`config.mk`:
```
export PLATFORM = ihp-sg13g2
export DESIGN_NAME = mem_port_arbiter
export DESIGN_NICKNAME = d
export VERILOG_FILES = /design/src/rtl/mem_port_arbiter_pkg.sv /design/src/rtl/mem_port_arbiter_starve_cnt.sv /design/src/rtl/mem_port_arbiter.sv
export SDC_FILE = /design/constraint.sdc
export NUM_CORES = 1
export LEC_CHECK = 0
export BUFFER_PORTS_ARGS = -buffer_cell sg13g2_buf_2
export CORE_MARGIN = 18
export CORE_UTILIZATION = 48
export CTS_CLUSTER_SIZE = 4
export DETAILED_ROUTE_END_ITERATION = 12
export GPL_TIMING_DRIVEN = 1
export PLACE_DENSITY = 0.95
export SYNTH_ARGS = -nofsm -noshare
export SYNTH_HDL_FRONTEND = slang
export SYNTH_SLANG_ARGS = --single-unit
```
`constraint.sdc`:
```
create_clock -name clk -period 1.95 [get_ports clk]
set_input_delay 0.0975 -clock clk [delete_from_list [all_inputs] [get_ports clk]]
set_output_delay 0.0975 -clock clk [all_outputs]
set_load 0.03 [all_outputs]
```
`src/rtl/mem_port_arbiter_pkg.sv`:
```
// Shared CPU package: opcode constants, memory-port arbiter state encoding and fairness default.
package mem_port_arbiter_pkg;

    localparam logic [6:0] OPC_LOAD   = 7'b0000011;
    localparam logic [6:0] OPC_STORE  = 7'b0100011;
    localparam logic [6:0] OPC_OP_IMM = 7'b0010011;
    localparam logic [6:0] OPC_OP     = 7'b0110011;
    localparam logic [6:0] OPC_BRANCH = 7'b1100011;
    localparam logic [6:0] OPC_JAL    = 7'b1101111;

    localparam int FAIR_LIMIT_DEF = 3;

    typedef enum logic [1:0] {
        IDLE   = 2'd0,
        IF_ACC = 2'd1,
        DM_ACC = 2'd2
    } arb_state_t;

endpackage

```
`src/rtl/mem_port_arbiter_starve_cnt.sv`:
```
// Starvation counter for the memory-port arbiter: counts data grants made while fetch waits.
module arb_starve_cnt #(
    parameter int LIMIT = 3
) (
    input  logic clk,
    input  logic rst,
    input  logic inc,
    input  logic clr,
    output logic at_limit
);

    localparam int CW = $clog2(LIMIT + 1);

    logic [CW-1:0] count;

    // Saturates at LIMIT; a fetch grant always follows, which clears it.
    always_ff @(posedge clk) begin
        if (rst) begin
            count <= '0;
        end else if (clr) begin
            count <= '0;
        end else if (inc && !at_limit) begin
            count <= count + CW'(1);
        end
    end

    assign at_limit = (count == CW'(LIMIT));

endmodule

```
`src/rtl/mem_port_arbiter.sv`:
```
// Arbitrates instruction fetch and data accesses onto one synchronous single-port memory.
// Define ARB_FAIR_EN to bound how long fetch can be starved by back-to-back data grants.
module mem_port_arbiter
    import mem_port_arbiter_pkg::*;
#(
    parameter int ADDR_W     = 32,
    parameter int DATA_W     = 32,
    parameter int FAIR_LIMIT = FAIR_LIMIT_DEF
) (
    input  logic              clk,
    input  logic              rst,
    input  logic              if_req,
    input  logic [ADDR_W-1:0] if_addr,
    output logic              if_ack,
    output logic [DATA_W-1:0] if_rdata,
    input  logic              dm_req,
    input  logic              dm_we,
    input  logic [ADDR_W-1:0] dm_addr,
    input  logic [DATA_W-1:0] dm_wdata,
    output logic              dm_ack,
    output logic [DATA_W-1:0] dm_rdata,
    output logic              mem_en,
    output logic              mem_we,
    output logic [ADDR_W-1:0] mem_addr,
    output logic [DATA_W-1:0] mem_wdata,
    input  logic [DATA_W-1:0] mem_rdata,
    output logic              stall_if,
    output logic              stall_mem
);

    arb_state_t state, state_next;
    logic       fair_force;
    logic       grant_dm;
    logic       grant_if;
    logic [DATA_W-1:0] if_rdata_q;
    logic [DATA_W-1:0] dm_rdata_q;

`ifdef ARB_FAIR_EN
    logic at_limit;

    arb_starve_cnt #(
        .LIMIT (FAIR_LIMIT)
    ) u_starve_cnt (
        .clk      (clk),
        .rst      (rst),
        .inc      ((state == IDLE) && grant_dm && if_req),
        .clr      ((state == IDLE) && grant_if),
        .at_limit (at_limit)
    );

    assign fair_force = at_limit & if_req;
`else
    assign fair_force = 1'b0;
`endif

    assign grant_dm = dm_req & ~fair_force;
    assign grant_if = if_req & (~dm_req | fair_force);

    always_ff @(posedge clk) begin
        if (rst) begin
            state <= IDLE;
        end else begin
            state <= state_next;
        end
    end

    // Access states always fall back to IDLE, so a dropped request cannot wedge the FSM.
    always_comb begin
        state_next = state;
        case (state)
            IDLE: begin
                if (grant_dm) begin
                    state_next = DM_ACC;
                end else if (grant_if) begin
                    state_next = IF_ACC;
                end
            end
            IF_ACC:  state_next = IDLE;
            DM_ACC:  state_next = IDLE;
            default: state_next = IDLE;
        endcase
    end

    always_comb begin
        mem_en    = 1'b0;
        mem_we    = 1'b0;
        mem_addr  = '0;
        mem_wdata = '0;
        if_ack    = 1'b0;
        dm_ack    = 1'b0;
        if (!rst) begin
            case (state)
                IDLE: begin
                    if (grant_dm) begin
                        mem_en    = 1'b1;
                        mem_we    = dm_we;
                        mem_addr  = dm_addr;
                        mem_wdata = dm_wdata;
                    end else if (grant_if) begin
                        mem_en   = 1'b1;
                        mem_addr = if_addr;
                    end
                end
                IF_ACC:  if_ack = 1'b1;
                DM_ACC:  dm_ack = 1'b1;
                default: ;
            endcase
        end
    end

    // Keep the last delivered word visible after the ack pulse.
    always_ff @(posedge clk) begin
        if (rst) begin
            if_rdata_q <= '0;
            dm_rdata_q <= '0;
        end else begin
            if (if_ack) if_rdata_q <= mem_rdata;
            if (dm_ack) dm_rdata_q <= mem_rdata;
        end
    end

    assign if_rdata  = rst ? '0 : (if_ack ? mem_rdata : if_rdata_q);
    assign dm_rdata  = rst ? '0 : (dm_ack ? mem_rdata : dm_rdata_q);
    assign stall_if  = if_req & ~if_ack;
    assign stall_mem = dm_req & ~dm_ack;

endmodule

```
==> run_results.csv, run 1 <==
group,metric,value,unit
detailed_routing,drc,0,
critical_path,worst_setup_path_start_kind,"input pin",
floorplanning,coreArea,13060,µm²
finish,drive_gt1_share,35.27,%
grt,grt.overflow.total,0,
detailed_routing,vias,4109,
detailed_routing,routed_via_density,5.067,
synth,seq_area_frac_synth,50.18,%
floorplanning,initial_utilization,49.33,%
grt,grt_pass1_wl,32910,µm
synth,syn_inst,402,
run_status,violations,"fanout limit",
hold_path,hp-class,"input pin to register",
finish,syn2layout_area_growth,61.18,%
detailed_routing,dr.pass1.iters,4,
sta,clock_skew,0.002895,ns
finish,antenna_cells,0,
finish,fill_cells,516,
synth,synthXorXnorAreaFrac,0,%
synth,syn_area,6445,µm²
synth,yosys.area_share.simple,25.48,%
sta,period_needed,1.734,ns
clock_tree,cts_max_level,4,
sta,setup-violations-final,0,
placed_design,numPortBuffers,266,
clock_tree,cts.sinks,66,
power_and_ir_drop,pwr_density_cell,336.9,nW/µm²
synth,yosysWarningCount,1,
grt,grt_max_degree,17,
sta,fmax,576.6,MHz
grt,first_global_vias,4193,
detailed_routing,drt-metal2-wl,11380,µm
critical_path,required,1.85,ns
detailed_routing,wl_metal3,10680,µm
synth,synthMuxAreaShare,9.011,%
synth,synth_comb_area_leader,"simple AND/OR/NAND/NOR gates",
floorplanning,num_tap_cells,0,
clock_tree,cts_buffers,17,
finish,register_area,3233,µm²
detailed_routing,postRouteAntennaNets,0,
detailed_routing,wl_metal4,661,µm
clock_tree,clockBufferDepth,2,
finish,num-nets-final,932,
finish,multiInputGateArea,2879,µm²
clock_tree,cts_tree,"built",
grt,track_usage,13.05,%
critical_path,worstSetupEndpointType,"output port",
placed_design,place_congestion,0.7127,
sta,rsz0062_at_grt,"no",
sta,final.setup.worst_slack,0.2158,ns
placed_design,dpl.hpwl,18040,µm
sta,finalHoldViolations,0,
flow_run,maxCapViolCount,0,
clock_tree,clk_pin_slew_worst_paths,0.03,ns
floorplanning,design.die.area,23070,µm²
floorplanning,die_h,151.9,µm
run_status,status,"finished with violations",
sta,worst_slew_pin_slew,0.2497,ns
power_and_ir_drop,vdd_drop_max,5.700,mV
sta,finalSetupTns,0,ns
detailed_routing,route.detailed.wl_per_inst,28.01,µm
power_and_ir_drop,leakagePower,256.8,nW
sta,drv_fanout,1,
critical_path,critPathMaxFanout,8,
critical_path,cp.arrival,1.64,ns
detailed_routing,wl,22720,µm
floorplanning,row_count,30,
synth,ys_ff_latch,66,
synth,synthDistinctLibCells,18,
floorplanning,chipWidth,151.9,µm
sta,drv_slew,0,
clock_tree,cts-root-buf,"buf_4",
floorplanning,io_pins,267,
clock_tree,clock_latency,0.33,ns
synth,syn_area_per_cell,16.03,µm²
critical_path,critPathKind,"input pin to output port",
detailed_routing,detail_route.iter0.violations,250,
sta,post-route-period-util,88.93,%
synth,synth_compound_area_share,10.17,%
placed_design,place_ws,0.5011,ns
sta,relSlewSlack,90.04,%
grt,antenna_found_initial,0,
## cell usage in the layout, fill, tap and decap left out, types with 32 or more instances in the layout
cell type      instances
buf_2                267
dfrbpq_1              66
tiehi                 66
nor2b_1               64
nand2_1               64
buf_1                 46
nor2_1                35
a21oi_1               34
dlygate4sd3_1         34
and2_1                33
a22oi_1               32
mux2_1                32
## flip-flops by register name, indices dropped and copies added, names as in the netlist
register / flops
dm_rdata_q: 32
if_rdata_q: 32
state: 2
## metal layers
metal / part of all wire (%) / global-route usage [%]
Metal5: 0 / 0
Metal3: 47 / 21.09
Metal4: 2.9 / 0.2955
Metal2: 50 / 32.19
## cells in the mapped netlist
master | number | area share (%)
a21oi_1 | 34 | 4.8
a22oi_1 | 32 | 5.4
and2_1 | 33 | 4.6
buf_1 | 27 | 3.0
buf_2 | 3 | 0.42
buf_4 | 1 | 0.23
buf_8 | 3 | 1.1
dfrbpq_1 | 66 | 50
inv_1 | 3 | 0.25
mux2_1 | 32 | 9.0
nand2_1 | 64 | 7.2
nand2_2 | 1 | 0.17
nand2b_1 | 1 | 0.14
nor2_1 | 35 | 3.9
nor2_2 | 1 | 0.17
nor2b_1 | 64 | 9.0
or3_1 | 1 | 0.20
tiehi | 1 | 0.11
## power breakdown
| group | total [mW] | switching, mW | internal [mW] |
|---|---|---|---|
| sequential | 1.90 | 0.00954 | 1.89 |
| clock | 1.04 | 0.399 | 0.639 |
| combinational | 0.558 | 0.316 | 0.243 |
## layout make-up
class	count	share of cell area (%)
multi-input cells	298	27.72
repair buffers	347	31.88
clock inverters	14	0.7336
tie cells	66	4.611
flip-flops and latches	66	31.13
inverters	3	0.1572
clock buffers	17	3.773
## critical path, stage by stage
cell           delay (ns)
dlygate4sd3_1        0.37
buf_2                0.11
or3_1                0.22
nor2_2               0.12
buf_1                0.17
buf_1                0.16
buf_1                0.15
and2_1               0.12
buf_2                0.12
## per-stage QoR
| stage | total power [mW] | utilization [%] | hold slack (ns) | area [µm²] | instances |
|---|---|---|---|---|---|
| 6_report | 3.499 | 79.51 | 0.06022 | 10390 | 811 |
| 5_1_grt | 3.610 | 79.51 | 0.06564 | 10390 | 811 |
| 4_1_cts | 3.499 | 79.40 | 0.04281 | 10370 | 809 |
| 3_5_place_dp | 2.422 | 71.57 | 0.2830 | 9350 | 744 |
| 3_3_place_gp | 2.407 | 71.57 | 0.2796 | 9350 | 744 |
| 2_1_floorplan | 2.201 | - | 0.2835 | 6916 | 467 |
## timing repair
action	CTS	global route
gates resized for setup	0	0
endpoints found under the hold margin	64	0
setup endpoints to repair	0	6
setup buffers	0	2
hold buffers	34	0
## worst paths after layout
path	start	to	slack, ns	cells past startpoint
worst min-delay path	dm_req	state[1]	0.06	3
worst max-delay path	rst	mem_wdata[23]	0.22	9
worst max register to register	state[1]	dm_rdata_q[30]	0.64	5
worst min register to register	dm_rdata_q[31]	dm_rdata_q[31]	0.31	2
## cell families (layout without fill, tap and decap cells)
group | after synthesis | count (layout)
and+or+nand+nor | 200 | 200
buffers and inverters | 37 | 381
AOI/OAI and AO/OA | 66 | 66
muxes | 32 | 32
other | 1 | 66
DFF | 66 | 66
(Power assumes the default switching activity.)
==> run 2, diff against run 1 <==
==> constraint.sdc (replaced) <==
create_clock -name clk -period 1.95 [get_ports clk]
set_input_delay 0.0975 -clock clk [delete_from_list [all_inputs] [get_ports clk]]
set_output_delay 0.0975 -clock clk [all_outputs]
set_load 0.05 [all_outputs]
==> run 2 against run 1 <==
Net effect: the run still ends with fanout limit unresolved; setup slack got worse by 0.017 ns; register-to-register slack improved by 0.06 ns; utilization fell by 0.19 points; clock power barely moved; critical path depth fell by 2; clock skew barely moved; sequential power barely moved; sequential share of layout area rose by 0.076 points.
==> run_results.csv, run 2 (synthesis results as in run 1) <==
group,metric,value,unit
power_and_ir_drop,p_sw_share,22.22,%
placed_design,dpl.hpwl,18040,µm
power_and_ir_drop,vdd_drop_max,10.19,mV
clock_tree,cts_buffers,17,
critical_path,startpoint,"state[0]",
sta,clock_skew,0.002985,ns
clock_tree,clockBufferDepth,2,
detailed_routing,wl,22080,µm
placed_design,numPortBuffers,266,
clock_tree,clk_pin_slew_worst_paths,0.03,ns
grt,grt_max_degree,17,
sta,rsz0062_at_grt,"no",
detailed_routing,vias,4109,
grt,antenna_found_initial,0,
detailed_routing,detail_route.iter0.violations,309,
power_and_ir_drop,pwr_density_cell,344.4,nW/µm²
finish,reg_top3,"dm_rdata_q (32), if_rdata_q (32), state (2)",
detailed_routing,postRouteAntennaNets,0,
floorplanning,die_h,151.9,µm
power_and_ir_drop,combPwrFrac,17.7,%
detailed_routing,drc,0,
hold_path,hp-class,"input pin to register",
placed_design,place_ws,0.5614,ns
floorplanning,design.die.area,23070,µm²
detailed_routing,route.detailed.wl_per_inst,27.26,µm
hold_path,hold_start,"dm_req",
finish,final_cell_mix,"buf_2 (267), dfrbpq_1 (66), tiehi (66)",
clock_tree,cts.sinks,66,
critical_path,r2r_end,"dm_rdata_q[21]",
hold_path,whs_path_depth,3,
run_status,status,"finished with violations",
grt,grt.overflow.total,0,
power_and_ir_drop,leakagePower,258.2,nW
sta,final.setup.worst_slack,0.1991,ns
clock_tree,cts_setup_buffers,0,
finish,fin_area,10360,µm²
sta,period_needed,1.751,ns
critical_path,cp.arrival,1.65,ns
placed_design,place_congestion,0.7079,
grt,grt_pass1_wl,32050,µm
critical_path,required,1.85,ns
clock_tree,cts_max_level,4,
power_and_ir_drop,internal-power,2.775,mW
power_and_ir_drop,p_switching,0.7927,mW
critical_path,r2r_start,"state[0]",
sta,finalSetupTns,0,ns
power_and_ir_drop,p_clk_share,28.9,%
critical_path,worstSetupEndpointType,"output port",
critical_path,critPathKind,"register to output port",
finish,num-nets-final,931,
finish,antenna_cells,0,
critical_path,crit_chain,"or3_1 -> nor2_2 -> buf_1 -> buf_1 -> buf_1 -> and2_1 -> buf_2",
power_and_ir_drop,seqPwrFrac,53.3,%
flow_run,maxCapViolCount,0,
critical_path,r2r_cells,5,
clock_tree,cts_tree,"built",
floorplanning,coreArea,13060,µm²
finish,drive_gt1_share,35.31,%
sta,drv_fanout,1,
critical_path,worst_setup_path_start_kind,"register",
finish,fin_util,79.32,%
sta,relSlewSlack,89.79,%
critical_path,critPathMaxFanout,8,
sta,drv_slew,0,
floorplanning,io_pins,267,
critical_path,crit_top_cell,"buf_1",
sta,fmax,571.1,MHz
grt,track_usage,12.77,%
floorplanning,row_count,30,
placed_design,dpl-instance-area,9371,µm²
grt,first_global_vias,4213,
sta,post-route-period-util,89.79,%
sta,setup-violations-final,0,
detailed_routing,routed_via_density,5.073,
sta,worst_slew_pin_slew,0.2560,ns
critical_path,max_stage_delay,0.25,ns
floorplanning,num_tap_cells,0,
critical_path,cpMaxStageDelayCell,"or3_1",
clock_tree,cts-root-buf,"buf_4",
sta,whs,0.01571,ns
finish,final_common_cell,"buf_2",
detailed_routing,dr.pass1.iters,4,
floorplanning,initial_utilization,49.33,%
sta,finalHoldViolations,0,
floorplanning,chipWidth,151.9,µm
hold_path,worst_hold_path.endpoint,"state[1]",
critical_path,r2r_slack,0.70,ns
clock_tree,clock_latency,0.33,ns
finish,syn2layout_area_growth,60.78,%
run_status,violations,"fanout limit",
## run 2: layout make-up
cell class	count	area, µm²
Inverter	3	16.33
Timing Repair Buffer	346	3286
Sequential cell	66	3233
Multi-Input combinational cell	298	2879
Clock buffer	17	391.9
Fill cell	524	2702
Tie cell	66	479.0
Clock inverter	14	76.20
## run 2: worst max-delay path: cells and delay by family, from the launching register on
kind          cells  cell delay [ns]
flops             1             0.21
simple gates      3             0.48
buf+inv           4             0.62
## run 2: worst max-delay path by stage
stage / endpoint / slack, ns / cells after the start
6_report: mem_wdata[30] / 0.20 / 7
5_1_grt: mem_wdata[30] / 0.05 / 7
4_1_cts: mem_wdata[30] / 0.20 / 7
3_5_place_dp: mem_wdata[30] / 0.56 / 7
3_3_place_gp: mem_wdata[30] / 0.65 / 7
2_1_floorplan: dm_rdata_q[10] / 0.73 / 5
## run 2: per-stage QoR
step	power [mW]	std cells
2_1_floorplan	2.282	467
5_1_grt	3.691	810
4_1_cts	3.571	810
3_3_place_gp	2.489	747
6_report	3.568	810
3_5_place_dp	2.504	747
## run 2: metal layers
layer | vias up | share of wire, % | wire length, µm | GRT usage, %
Metal1 | 2118 | - | - | -
Metal2 | 1834 | 48 | 10520 | 30.54
Metal3 | 157 | 48 | 10620 | 20.83
Metal4 | 0 | 4.3 | 947 | 0.9850
Metal5 | - | 0 | 0 | 0
## run 2: repair_timing
item | in CTS | in global routing
endpoints found under the hold margin | 62 | 0
endpoints found under the setup margin | 0 | 0
resized for setup | 0 | 0
hold buffers | 32 | 0
## run 2: power by group through the flow
stage	sequential, mW	clock (mW)	combinational [mW]
2_1_floorplan	1.92	0	0.364
3_3_place_gp	1.92	0	0.570
3_5_place_dp	1.92	0	0.583
4_1_cts	1.90	1.04	0.625
5_1_grt	1.90	1.11	0.673
6_report	1.90	1.03	0.633
